### config.mk
export PLATFORM = ihp-sg13g2
export DESIGN_NAME = spi_flash_line_fetch
export DESIGN_NICKNAME = d
export VERILOG_FILES = /design/src/rtl/spi_flash_line_fetch.sv
export SDC_FILE = /design/constraint.sdc
export NUM_CORES = 1
export LEC_CHECK = 0
export ABC_AREA = 1
export BUFFER_PORTS_ARGS = -buffer_cell sg13g2_buf_2
export CAP_MARGIN = 0
export CELL_PAD_IN_SITES_DETAIL_PLACEMENT = 0
export CELL_PAD_IN_SITES_GLOBAL_PLACEMENT = 1
export CORE_MARGIN = 18
export CORE_UTILIZATION = 46
export CTS_BUF_LIST = sg13g2_buf_16
export DETAILED_ROUTE_END_ITERATION = 12
export PLACE_DENSITY = 0.78
export SYNTH_ARGS = -nofsm -noshare
export SYNTH_HDL_FRONTEND = slang
export SYNTH_SLANG_ARGS = --single-unit
### constraint.sdc
create_clock -name clk -period 1.45 [get_ports clk]
set_input_delay 0.0725 -clock clk [delete_from_list [all_inputs] [get_ports clk]]
set_output_delay 0.0725 -clock clk [all_outputs]
set_load 0.02 [all_outputs]
### src/rtl/spi_flash_line_fetch.sv
// SPI flash READ master: sends CMD + 24-bit address, then streams a
// programmable number of bytes back as one-cycle byte_valid strobes.
module spi_flash_line_fetch #(
  parameter logic [7:0]  CMD   = 8'h03,
  parameter int unsigned LEN_W = 8
) (
  input  logic             clk,
  input  logic             reset,
  input  logic             start,
  input  logic [23:0]      addr,
  input  logic [LEN_W-1:0] len,
  input  logic             abort,
  output logic             busy,
  output logic             done,
  output logic [7:0]       byte_data,
  output logic             byte_valid,
  output logic             spi_cs,
  output logic             spi_sclk,
  output logic             spi_mosi,
  input  logic             spi_miso
);

  localparam int unsigned CNT_W = LEN_W + 1;

  typedef enum logic [2:0] {
    S_IDLE,
    S_CMD,
    S_ADDR,
    S_DATA,
    S_END
  } state_t;

  state_t           r_state;
  logic [31:0]      r_tx;
  logic [4:0]       r_tx_cnt;
  logic [6:0]       r_rx;
  logic [2:0]       r_bit_cnt;
  logic [CNT_W-1:0] r_byte_cnt;
  logic [CNT_W-1:0] r_len;
  logic             r_busy;
  logic             r_done;
  logic [7:0]       r_byte_data;
  logic             r_byte_valid;
  logic             r_cs;
  logic             r_sclk;
  logic             r_mosi;

  logic [CNT_W-1:0] w_len_eff;
  logic             w_last_byte;

  // len of zero selects the full 2^LEN_W byte count
  assign w_len_eff   = (len == '0) ? {1'b1, {LEN_W{1'b0}}} : {1'b0, len};
  assign w_last_byte = (r_byte_cnt == r_len);

  assign busy       = r_busy;
  assign done       = r_done;
  assign byte_data  = r_byte_data;
  assign byte_valid = r_byte_valid;
  assign spi_cs     = r_cs;
  assign spi_sclk   = r_sclk;
  assign spi_mosi   = r_mosi;

  always_ff @(posedge clk) begin
    if (reset) begin
      r_state      <= S_IDLE;
      r_tx         <= '0;
      r_tx_cnt     <= '0;
      r_rx         <= '0;
      r_bit_cnt    <= '0;
      r_byte_cnt   <= '0;
      r_len        <= '0;
      r_busy       <= 1'b0;
      r_done       <= 1'b0;
      r_byte_data  <= '0;
      r_byte_valid <= 1'b0;
      r_cs         <= 1'b0;
      r_sclk       <= 1'b0;
      r_mosi       <= 1'b0;
    end else begin
      r_done       <= 1'b0;
      r_byte_valid <= 1'b0;
      case (r_state)
        S_IDLE: begin
          if (start) begin
            r_state    <= S_CMD;
            r_cs       <= 1'b1;
            r_busy     <= 1'b1;
            r_sclk     <= 1'b0;
            r_mosi     <= CMD[7];
            r_tx       <= {CMD[6:0], addr, 1'b0};
            r_tx_cnt   <= '0;
            r_bit_cnt  <= '0;
            r_byte_cnt <= '0;
            r_len      <= w_len_eff;
          end
        end
        S_CMD, S_ADDR, S_DATA: begin
          if (abort) begin
            r_state <= S_IDLE;
            r_cs    <= 1'b0;
            r_sclk  <= 1'b0;
            r_mosi  <= 1'b0;
            r_busy  <= 1'b0;
          end else if (!r_sclk) begin
            // rising SCLK: sample MISO during the data phase
            r_sclk <= 1'b1;
            if (r_state == S_DATA) begin
              r_rx      <= {r_rx[5:0], spi_miso};
              r_bit_cnt <= r_bit_cnt + 3'd1;
              if (r_bit_cnt == 3'd7) begin
                r_byte_data  <= {r_rx, spi_miso};
                r_byte_valid <= 1'b1;
                r_byte_cnt   <= r_byte_cnt + CNT_W'(1);
              end
            end
          end else begin
            // falling SCLK: advance MOSI or finish after the last data bit
            r_sclk <= 1'b0;
            if (r_state == S_DATA) begin
              if (w_last_byte) begin
                r_state <= S_END;
                r_cs    <= 1'b0;
                r_done  <= 1'b1;
              end
            end else begin
              r_tx_cnt <= r_tx_cnt + 5'd1;
              r_tx     <= {r_tx[30:0], 1'b0};
              r_mosi   <= r_tx[31];
              if (r_tx_cnt == 5'd7) begin
                r_state <= S_ADDR;
              end
              if (r_tx_cnt == 5'd31) begin
                r_state <= S_DATA;
                r_mosi  <= 1'b0;
              end
            end
          end
        end
        S_END: begin
          r_state <= S_IDLE;
          r_busy  <= 1'b0;
        end
        default: begin
          r_state <= S_IDLE;
          r_busy  <= 1'b0;
          r_cs    <= 1'b0;
          r_sclk  <= 1'b0;
        end
      endcase
    end
  end

endmodule
==> results of run 1 <==
==> state kept, by name (all words and copies together), names as in the netlist, 3 cells and up <==
register and cells:
byte_data 8, r_len 9, r_tx_cnt 5, r_tx 31, r_rx 7, r_bit_cnt 3
r_byte_cnt 9, r_state 3
==> routing by layer <==
layer / vias up / routed length [µm] / global-route usage, %
Metal5: - / 0 / 0
Metal4: 0 / 145 / 0
Metal3: 41 / 5650 / 11.0
Metal2: 1452 / 6840 / 17.3
Metal1: 1861 / - / -
==> power by group through the flow <==
stage	clock [mW]	combinational [mW]	sequential [mW]
floorplan	0	1.17	3.72
global placement	0	1.64	3.74
detailed placement	0	1.65	3.74
finish	2.48	1.67	3.72
global route	2.60	1.90	3.75
CTS	2.52	1.67	3.72
==> worst max-delay path by stage <==
stage,from,to,slack [ns],depth (start not counted)
after global placement,r_state[1]$_SDFFE_PP0P_,r_tx[3]$_SDFFE_PP0P_,0.14,8
after global routing,r_state[0]$_SDFFE_PP0P_,r_state[1]$_SDFFE_PP0P_,0.01,9
after CTS,r_state[0]$_SDFFE_PP0P_,r_tx[15]$_SDFFE_PP0P_,0.1,8
final,r_state[0]$_SDFFE_PP0P_,byte_data[4]$_SDFFE_PP0P_,0.15,9
after detailed placement,r_state[0]$_SDFFE_PP0P_,r_tx[15]$_SDFFE_PP0P_,0.11,8
after floorplan,r_state[2]$_SDFFE_PP0P_,r_byte_cnt[1]$_SDFFE_PP0P_,0.36,9
==> timing repair <==
| item | 4_1_cts | 5_1_grt |
|---|---|---|
| hold buffers | 0 | 0 |
| setup endpoints to repair | 0 | 27 |
| resized for setup | 0 | 2 |
==> per-stage QoR <==
stage | hold slack (ns) | cells
finish | 0.0457 | 638
CTS | 0.0223 | 638
global placement | 0.257 | 606
detailed placement | 0.262 | 606
global route | 0.0355 | 638
floorplan | 0.130 | 537
==> cells by family (layout without fill, tap and decap cells) <==
logic type	after synthesis	count (layout)	share of synthesized area [%]
compound gates	153	153	19.6
xor+xnor	7	7	1.41
buf+inv	70	171	6.19
flops	81	81	55.2
other cells	1	81	0.101
simple gates	145	145	17.5
==> cell type report <==
class / count / share of cell area [%]
Clock buffer: 17 / 8.34
Clock inverter: 15 / 0.883
Inverter: 47 / 2.83
Multi-Input combinational cell: 305 / 30.0
Sequential cell: 81 / 42.9
Tie cell: 81 / 6.36
Timing Repair Buffer: 92 / 8.66
==> critical path, cell delays in order, from the launching register on <==
cell and delay [ns]:
dfrbpq_1 0.21, nand2_1 0.11, nor2_2 0.11, nand2_2 0.11
nor2_2 0.10, inv_2 0.07, nor2_2 0.08, buf_1 0.19
buf_1 0.12, a21oi_1 0.07
==> placed cells by master, fill, tap and decap left out, types with 5 or more instances in the layout <==
cell      synthesis  final
a21oi_1          89     89
dfrbpq_1         81     81
tiehi             1     81
inv_1            44     59
o21ai_1          57     57
buf_2             5     51
nor2b_1          39     38
buf_1            17     38
nand2_1          28     28
nor2_1           27     26
nand3_1          17     17
buf_16            0     17
nor3_1           10     10
nor2_2            7      8
nand2_2           6      6
a22oi_1           5      5
xnor2_1           5      5
==> results_dict.tcl, run 1 <==
set metrics [dict create \
    worst_slew_margin_rel_pct 92.2 \
    cap_viol_max_count 0 \
    area_of_the_multi_input_gates_um2 2770 \
    post_synth_most_frequent_cells "89 x a21oi_1, 81 x dfrbpq_1, 57 x o21ai_1" \
    worst-endpoint-required_ns 1.54 \
    worst_reg2reg_path_endpoint "byte_data[4]$_SDFFE_PP0P_" \
    worst-path-max-fanout 8 \
    cts_buffer_count 17 \
    worstHoldStart "len[5]" \
    regToRegStartpoint "r_state[0]$_SDFFE_PP0P_" \
    worstSetupPathType "reg -> reg" \
    global_route_wire_length_before_repair_um 20600 \
    grt_use_total_pct 6.89 \
    synth_top_area_share_pct 55.2 \
    holdPathEnd "r_len[5]$_SDFFE_PP0P_" \
    grt_pass1_vias 3508 \
    drt_iter0_drc 144 \
    grt-ovfl-total 0 \
    drive_above_1_share_pct 14.1 \
    finClkSkew_ns 0.00342 \
    setup.worst_path.start_class "register" \
    fin_nets 662 \
    pwr-share-seq_pct 47.2 \
    vias_per_cell 5.26 \
    cts_num_sinks 81 \
    residual_drc 0 \
    numPortBuffers 50 \
    synthDominantAreaCellType "dfrbpq_1" \
    htreeDepth 4 \
    violations "fanout limit" \
    fillCellCount 813 \
    totalNegativeSetupSlack_ns 0 \
    pins_over_their_fanout_limit 1 \
    yosysMostFrequentCell "a21oi_1" \
    worstSkewPairLatency_ns 0.21 \
    synth_cell_type_count 27 \
    tightestPinTransition_ns 0.196 \
    path_clk_slew_ns 0.03 \
    post_cts_setup_inserts 0 \
    post_dp_cell_area_um2 8380 \
    num_io_pins 51 \
    post_drt_wl_per_cell_um 19.8 \
    pwr-share-comb_pct 21.2 \
    synth_flop_cell "dfrbpq_1" \
    min_period_over_period_pct 89.5 \
    total_power_mw 7.87 \
    synth_area_leaders "dfrbpq_1 55%, a21oi_1 11%, o21ai_1 7.2%, nor2b_1 4.9%, inv_1 3.3%" \
    power.static_leakage_nw 412 \
    sw_frac_of_total_pct 24.8 \
    timing.fmax_ghz 0.771 \
    reg2reg_depth 9 \
    post_layout_worst_setup_margin_ns 0.153 \
    power-per-cell-area_nw_per_um2 851 \
    final_design_instance_area_without_fill_um2 9240 \
    die_area_um2 25900 \
    yosysWarnings 1 \
    ys_seq_area_share_pct 55.2 \
    finish.utilization_pct 61.5 \
    chipHeight_um 161 \
    place_congestion 0.509 \
    antenna_nets_post_route 0 \
    final-setup-viol-count 0 \
    syn_inst 457 \
    unrepaired_setup_endpoints_after_global_routing "false" \
    core_um2 15000 \
    initial_utilization_pct 47.8 \
    dr_total_vias 3354 \
    well_tap_count 0 \
    outcome "finished, violations left" \
    worst_setup_path_end_kind "register" \
    clkPwrFrac_pct 31.5 \
    dpl_worst_slack_ns 0.109 \
    max_vdd_drop_mv 11.2 \
    finalWirelength_um 12600 \
    antenna-diode-count 0 \
    slew_violations 0 \
    ff2ff_setup_slack_ns 0.15 \
    root_cell_of_the_clock_tree "buf_16" \
    cts_tree "built" \
    hold-path-cell-count 3 \
    syn-cell-area_um2 7190 \
    post_synth.cell_area_avg_um2 15.7 \
    firstDrtPassIters 4 \
    p_sw_mw 1.95 \
    maximum_number_of_pins_on_one_net_before_global_route_repair 17 \
    synth.ff_latch_count 81 \
    clk_path_buf_depth 2 \
    seq_area_um2 3970 \
    dieWidth_um 161 \
    syn_to_final_growth_pct 28.6 \
    min_path_type "in -> reg" \
    place_hpwl_um 9720 \
    finalWorstPathRequiredPeriod_ns 1.30 \
    hold_violations 0 \
    crit_path_arrival_time_ns 1.39 \
    grt_antenna_before_repair 0 \
    fp-row-count 32 \
    cellInternalPower_mw 5.91 \
]
Power figures use the tool's default switching activity.
==> inputs of run 2 (changes only) <==
--- a/config.mk
+++ b/config.mk
@@ -12,7 +12,6 @@
 export CELL_PAD_IN_SITES_GLOBAL_PLACEMENT = 1
 export CORE_MARGIN = 18
 export CORE_UTILIZATION = 46
-export CTS_BUF_LIST = sg13g2_buf_16
 export DETAILED_ROUTE_END_ITERATION = 12
 export PLACE_DENSITY = 0.78
 export SYNTH_ARGS = -nofsm -noshare
==> run 2 against run 1 <==
Critical endpoint unchanged. Hold slack lost 0.026 ns. The run still ends with fanout limit unresolved. Combinational power grew 3%. Sequential power is essentially flat. Via count grew 3.0%. Largest power group unchanged.
==> results_dict.tcl, run 2 (synthesized netlist as in run 1, its figures left out) <==
set metrics [dict create \
    outcome "finished, violations left" \
    violations "fanout limit" \
    drive_above_1_share_pct 13.3 \
    place_congestion 0.509 \
    max_vdd_drop_mv 6.95 \
    finalWirelength_um 13000 \
    worstSetupPathType "reg -> reg" \
    slew_violations 0 \
    power.static_leakage_nw 405 \
    post_drt_wl_per_cell_um 19.4 \
    antenna-diode-count 0 \
    grt_antenna_before_repair 0 \
    fillCellCount 804 \
    fp-row-count 32 \
    regToRegStartpoint "r_state[0]$_SDFFE_PP0P_" \
    clk_path_buf_depth 2 \
    layout_commonest_cell "a21oi_1" \
    antenna_nets_post_route 0 \
    final-setup-viol-count 0 \
    most-common-layout-cells "89 x a21oi_1, 81 x dfrbpq_1, 81 x tiehi, 59 x inv_1, 57 x o21ai_1" \
    finalWorstPathRequiredPeriod_ns 1.30 \
    setup.worst_path.start_class "register" \
    firstDrtPassIters 4 \
    grt_use_total_pct 7.08 \
    cts_buffer_count 17 \
    path_clk_slew_ns 0.04 \
    die_area_um2 25900 \
    max_flop_register "r_tx" \
    reg2reg_depth 9 \
    numPortBuffers 50 \
    worstHoldStart "addr[23]" \
    finClkSkew_ns 0.00602 \
    cap_viol_max_count 0 \
    residual_drc 0 \
    crit_path_arrival_time_ns 1.51 \
    htreeDepth 4 \
    num_io_pins 51 \
    grt_pass1_vias 3594 \
    tightestPinTransition_ns 0.203 \
    cts_num_sinks 81 \
    fin_nets 692 \
    chipHeight_um 161 \
    ff2ff_setup_slack_ns 0.15 \
    pins_over_their_fanout_limit 1 \
    worst_slew_margin_rel_pct 91.9 \
    hold_violations 0 \
    min_period_over_period_pct 89.5 \
    core_um2 15000 \
    total_power_mw 6.91 \
    worst_setup_path_end_kind "register" \
    post_cts_setup_inserts 0 \
    cts_tree "built" \
    timing.fmax_ghz 0.771 \
    syn_to_final_growth_pct 30.1 \
    power-per-cell-area_nw_per_um2 739 \
    grt-ovfl-total 0 \
    unrepaired_setup_endpoints_after_global_routing "false" \
    min_path_type "in -> reg" \
    dr_total_vias 3454 \
    drt_iter0_drc 194 \
    largest_register_ffs 31 \
    dieWidth_um 161 \
    root_cell_of_the_clock_tree "buf_4" \
    initial_utilization_pct 47.8 \
    hold-path-cell-count 4 \
    place_hpwl_um 9720 \
    totalNegativeSetupSlack_ns 0 \
    maximum_number_of_pins_on_one_net_before_global_route_repair 17 \
    global_route_wire_length_before_repair_um 21200 \
    worst-endpoint-required_ns 1.67 \
    well_tap_count 0 \
    vias_per_cell 5.17 \
    worst-path-max-fanout 8 \
    biggestRegsByFlops "r_tx (31), r_byte_cnt (9), r_len (9)" \
    worstSkewPairLatency_ns 0.34 \
    worst_setup_path_startpoint "r_state[0]$_SDFFE_PP0P_" \
]
==> run 2: cell types whose count changed in the layout (fill, tap and decap cells not counted), sizes merged <==
cell	delta
dlygate4sd3	+30
==> run 2: final cells by class <==
| class | instances | area, µm² | area share (%) |
|---|---|---|---|
| timing repair buffer | 122 | 1290 | 13.8 |
| clock inverter | 15 | 81.6 | 0.873 |
| tie | 81 | 588 | 6.29 |
| multi-input combinational | 305 | 2770 | 29.6 |
| inverter | 47 | 261 | 2.79 |
| sequential | 81 | 3970 | 42.4 |
| clock buffer | 17 | 392 | 4.19 |
==> run 2: where the power goes <==
group / total, mW / internal (mW) / switching (mW)
Combinational: 1.72 / 0.667 / 1.05
Clock: 1.48 / 0.863 / 0.620
Sequential: 3.71 / 3.56 / 0.149
==> run 2: path summary, 6_finish.rpt <==
path,to
setup / recovery,byte_data[4]$_SDFFE_PP0P_
setup reg to reg,byte_data[4]$_SDFFE_PP0P_
hold reg to reg,r_bit_cnt[2]$_SDFFE_PP0P_
hold / removal,r_tx[24]$_SDFFE_PP0P_
==> run 2: per-stage QoR <==
stage / hold WS (ns) / instances / instance area (µm²) / setup slack, ns / utilization, %
floorplan: 0.130 / 537 / 7770 / 0.356 / -
global placement: 0.257 / 606 / 8380 / 0.145 / 55.7
detailed placement: 0.262 / 606 / 8380 / 0.109 / 55.7
CTS: 0.00773 / 668 / 9350 / 0.0950 / 62.2
global route: 0.00438 / 668 / 9350 / 0.0128 / 62.2
finish: 0.0196 / 668 / 9350 / 0.152 / 62.2
==> run 2: critical path, stage by stage (launching register included) <==
cell and delay [ns]:
dfrbpq_1 0.21, nand2_1 0.11, nor2_2 0.11, nand2_2 0.11, nor2_2 0.10, inv_2 0.07
nor2_2 0.09, buf_1 0.19, buf_1 0.12, a21oi_1 0.07
==> run 2: routing by layer <==
layer	wire length (µm)	global-route usage (%)	part of all wire [%]	vias up
Metal5	0	0	0	-
Metal4	138	0	1.1	0
Metal3	5740	11.3	44	35
Metal2	7080	17.7	55	1501
Metal1	-	-	-	1918
==> run 2: repair_timing <==
| action | CTS | global route |
|---|---|---|
| gates resized for setup | 0 | 1 |
| hold buffers | 30 | 0 |
| hold endpoints to repair | 35 | 0 |
| endpoints found under the setup margin | 0 | 26 |
==> inputs of run 3 (changes only) <==
--- a/config.mk
+++ b/config.mk
@@ -11,9 +11,9 @@
 export CELL_PAD_IN_SITES_DETAIL_PLACEMENT = 0
 export CELL_PAD_IN_SITES_GLOBAL_PLACEMENT = 1
 export CORE_MARGIN = 18
-export CORE_UTILIZATION = 46
+export CORE_UTILIZATION = 49
 export DETAILED_ROUTE_END_ITERATION = 12
-export PLACE_DENSITY = 0.78
+export PLACE_DENSITY = 0.82
 export SYNTH_ARGS = -nofsm -noshare
 export SYNTH_HDL_FRONTEND = slang
 export SYNTH_SLANG_ARGS = --single-unit
==> constraint.sdc (replaced) <==
create_clock -name clk -period 1.6 [get_ports clk]
set_input_delay 0.08 -clock clk [delete_from_list [all_inputs] [get_ports clk]]
set_output_delay 0.08 -clock clk [all_outputs]
set_load 0.02 [all_outputs]
==> run 3 against run 2 <==
The run still ends with fanout limit unresolved. Via count up 1.2%. Critical path depth down 2. Setup slack better by 0.015 ns. Clock-buffer cell count unchanged. Sequential share of layout area up 0.50 points. Die area down 4.8%. Highest routed layer unchanged. Clock power down 9%. Hold slack worse by 0.0013 ns. Register-to-register slack better by 0.05 ns. Power down 9.4%.
==> results_dict.tcl, run 3 (synthesized netlist as in run 1, its figures left out) <==
set metrics [dict create \
    grt_antenna_before_repair 0 \
    cts_tree "built" \
    worst-endpoint-required_ns 1.79 \
    min_path_type "in -> reg" \
    syn_to_final_growth_pct 28.6 \
    chipHeight_um 157 \
    critical_path.cell_chain "dlygate4sd3_1 > buf_2 > nor4_1 > dlygate4sd3_1 > nand3_1 > dlygate4sd3_1 > a21oi_1" \
    outcome "finished, violations left" \
    post_cts_setup_inserts 0 \
    final-setup-viol-count 0 \
    fin_nets 687 \
    finalWirelength_um 13000 \
    clk_path_buf_depth 2 \
    timing.critical_path.slowest_stage_cell "dlygate4sd3_1" \
    finish.utilization_pct 65.5 \
    worstSkewPairLatency_ns 0.33 \
    grt_pass1_vias 3638 \
    fp-row-count 31 \
    worstPathBufferInverterCount 4 \
    grt-ovfl-total 0 \
    global_route_wire_length_before_repair_um 21400 \
    worstSetupPathType "in -> reg" \
    cap_viol_max_count 0 \
    crit_path_frequent_cell "dlygate4sd3_1" \
    vias_per_cell 5.27 \
    dieWidth_um 157 \
    min_period_over_period_pct 89.5 \
    place_congestion 0.492 \
    crit_family "buffers and inverters" \
    ff2ff_setup_slack_ns 0.20 \
    setup.worst_path.start_class "input port" \
    cts_num_sinks 81 \
    drt_iter0_drc 135 \
    max_vdd_drop_mv 13.2 \
    finalWorstPathRequiredPeriod_ns 1.43 \
    maximum_number_of_pins_on_one_net_before_global_route_repair 17 \
    violations "fanout limit" \
    hold_violations 0 \
    layout_commonest_cell "a21oi_1" \
    unrepaired_setup_endpoints_after_global_routing "false" \
    largest_register_ffs 31 \
    slew_violations 0 \
    num_io_pins 51 \
    finClkSkew_ns 0.00493 \
    antenna_nets_post_route 0 \
    worst_setup_path_end_kind "register" \
    drive_above_1_share_pct 13.6 \
    totalNegativeSetupSlack_ns 0 \
    core_um2 14100 \
    power-per-cell-area_nw_per_um2 677 \
    cellInternalPower_mw 4.60 \
    numPortBuffers 50 \
    firstDrtPassIters 4 \
    post_drt_wl_per_cell_um 19.6 \
    cts_buffer_count 17 \
    worst_slew_margin_rel_pct 91.6 \
    place_hpwl_um 9930 \
    pins_over_their_fanout_limit 1 \
    initial_utilization_pct 50.9 \
    timing.fmax_ghz 0.698 \
    well_tap_count 0 \
    clkPwrFrac_pct 21.3 \
    grt_use_total_pct 7.54 \
    max_stage_delay_ns 0.41 \
    pwr-share-comb_pct 24.9 \
    antenna-diode-count 0 \
    sw_frac_of_total_pct 26.5 \
    p_sw_mw 1.66 \
    path_clk_slew_ns 0.03 \
    die_area_um2 24700 \
    max_flop_register "r_tx" \
    tightestPinTransition_ns 0.210 \
    crit_path_arrival_time_ns 1.62 \
    biggestRegsByFlops "r_tx (31), r_byte_cnt (9), r_len (9)" \
    root_cell_of_the_clock_tree "buf_4" \
    htreeDepth 4 \
    worst-path-max-fanout 2 \
    most-common-layout-cells "89 x a21oi_1, 81 x dfrbpq_1, 81 x tiehi, 59 x inv_1, 57 x o21ai_1" \
    residual_drc 0 \
    power.static_leakage_nw 349 \
    pwr-share-seq_pct 53.7 \
    dr_total_vias 3494 \
]
-- run 3: cell count changes in the layout (fill, tap and decap cells not counted) --
cell           previous run  this run
buf_2                    51        54
buf_4                     2         1
buf_8                    18        17
dlygate4sd3_1            30        24
-- run 3: worst register-to-register path: stages, from the launching register on --
cell	delay, ns
dfrbpq_1	0.24
nor3_2	0.19
nand2_2	0.12
inv_1	0.12
nand3_1	0.09
dlygate4sd3_1	0.40
a21oi_1	0.09
-- run 3: worst paths after layout --
| path | start | end | cells after the start |
|---|---|---|---|
| setup / recovery | len[0] | r_len[8]$_SDFFE_PP0P_ | 7 |
| hold / removal | addr[20] | r_tx[21]$_SDFFE_PP0P_ | 4 |
| setup reg to reg | r_state[2]$_SDFFE_PP0P_ | r_len[8]$_SDFFE_PP0P_ | 6 |
| hold reg to reg | spi_mosi$_SDFFE_PP0P_ | spi_mosi$_SDFFE_PP0P_ | 2 |
-- run 3: through the flow --
| stage | instances | setup WS, ns | hold WS [ns] | cell area (µm²) | total power, mW |
|---|---|---|---|---|---|
| 3_5_place_dp | 607 | 0.162 | 0.246 | 8370 | 4.90 |
| 5_1_grt | 663 | 0.0434 | 0.00163 | 9240 | 6.62 |
| 2_1_floorplan | 537 | 0.506 | 0.138 | 7770 | 4.43 |
| 4_1_cts | 661 | 0.132 | 0.00211 | 9200 | 6.28 |
| 3_3_place_gp | 607 | 0.261 | 0.237 | 8370 | 4.86 |
| 6_report | 663 | 0.167 | 0.0183 | 9240 | 6.26 |
-- run 3: layout make-up --
cell class	count	area (µm²)
repair buffers	117	1180
clock inverters	15	81.6
inverters	47	261
flip-flops and latches	81	3970
fillers	746	4880
multi-input cells	305	2770
clock buffers	17	392
tie cells	81	588
-- run 3: timing repair --
action | 4_1_cts | 5_1_grt
endpoints found under the hold margin | 22 | 2
setup endpoints to repair | 0 | 14
resized for setup | 0 | 1
hold buffers | 22 | 2
-- run 3: power by group through the flow --
stage / clock network [mW] / logic [mW] / registers, mW
global placement: 0 / 1.47 / 3.39
finish: 1.34 / 1.56 / 3.36
global route: 1.46 / 1.77 / 3.39
CTS: 1.37 / 1.55 / 3.37
detailed placement: 0 / 1.50 / 3.40
floorplan: 0 / 1.06 / 3.37
-- run 3: per-layer routing --
| metal | GRT usage, % | routed length [µm] | up-vias |
|---|---|---|---|
| Metal2 | 19.2 | 7190 | 1533 |
| Metal5 | 0 | 0 | - |
| Metal3 | 11.7 | 5520 | 52 |
| Metal1 | - | - | 1909 |
| Metal4 | 0.0743 | 312 | 0 |
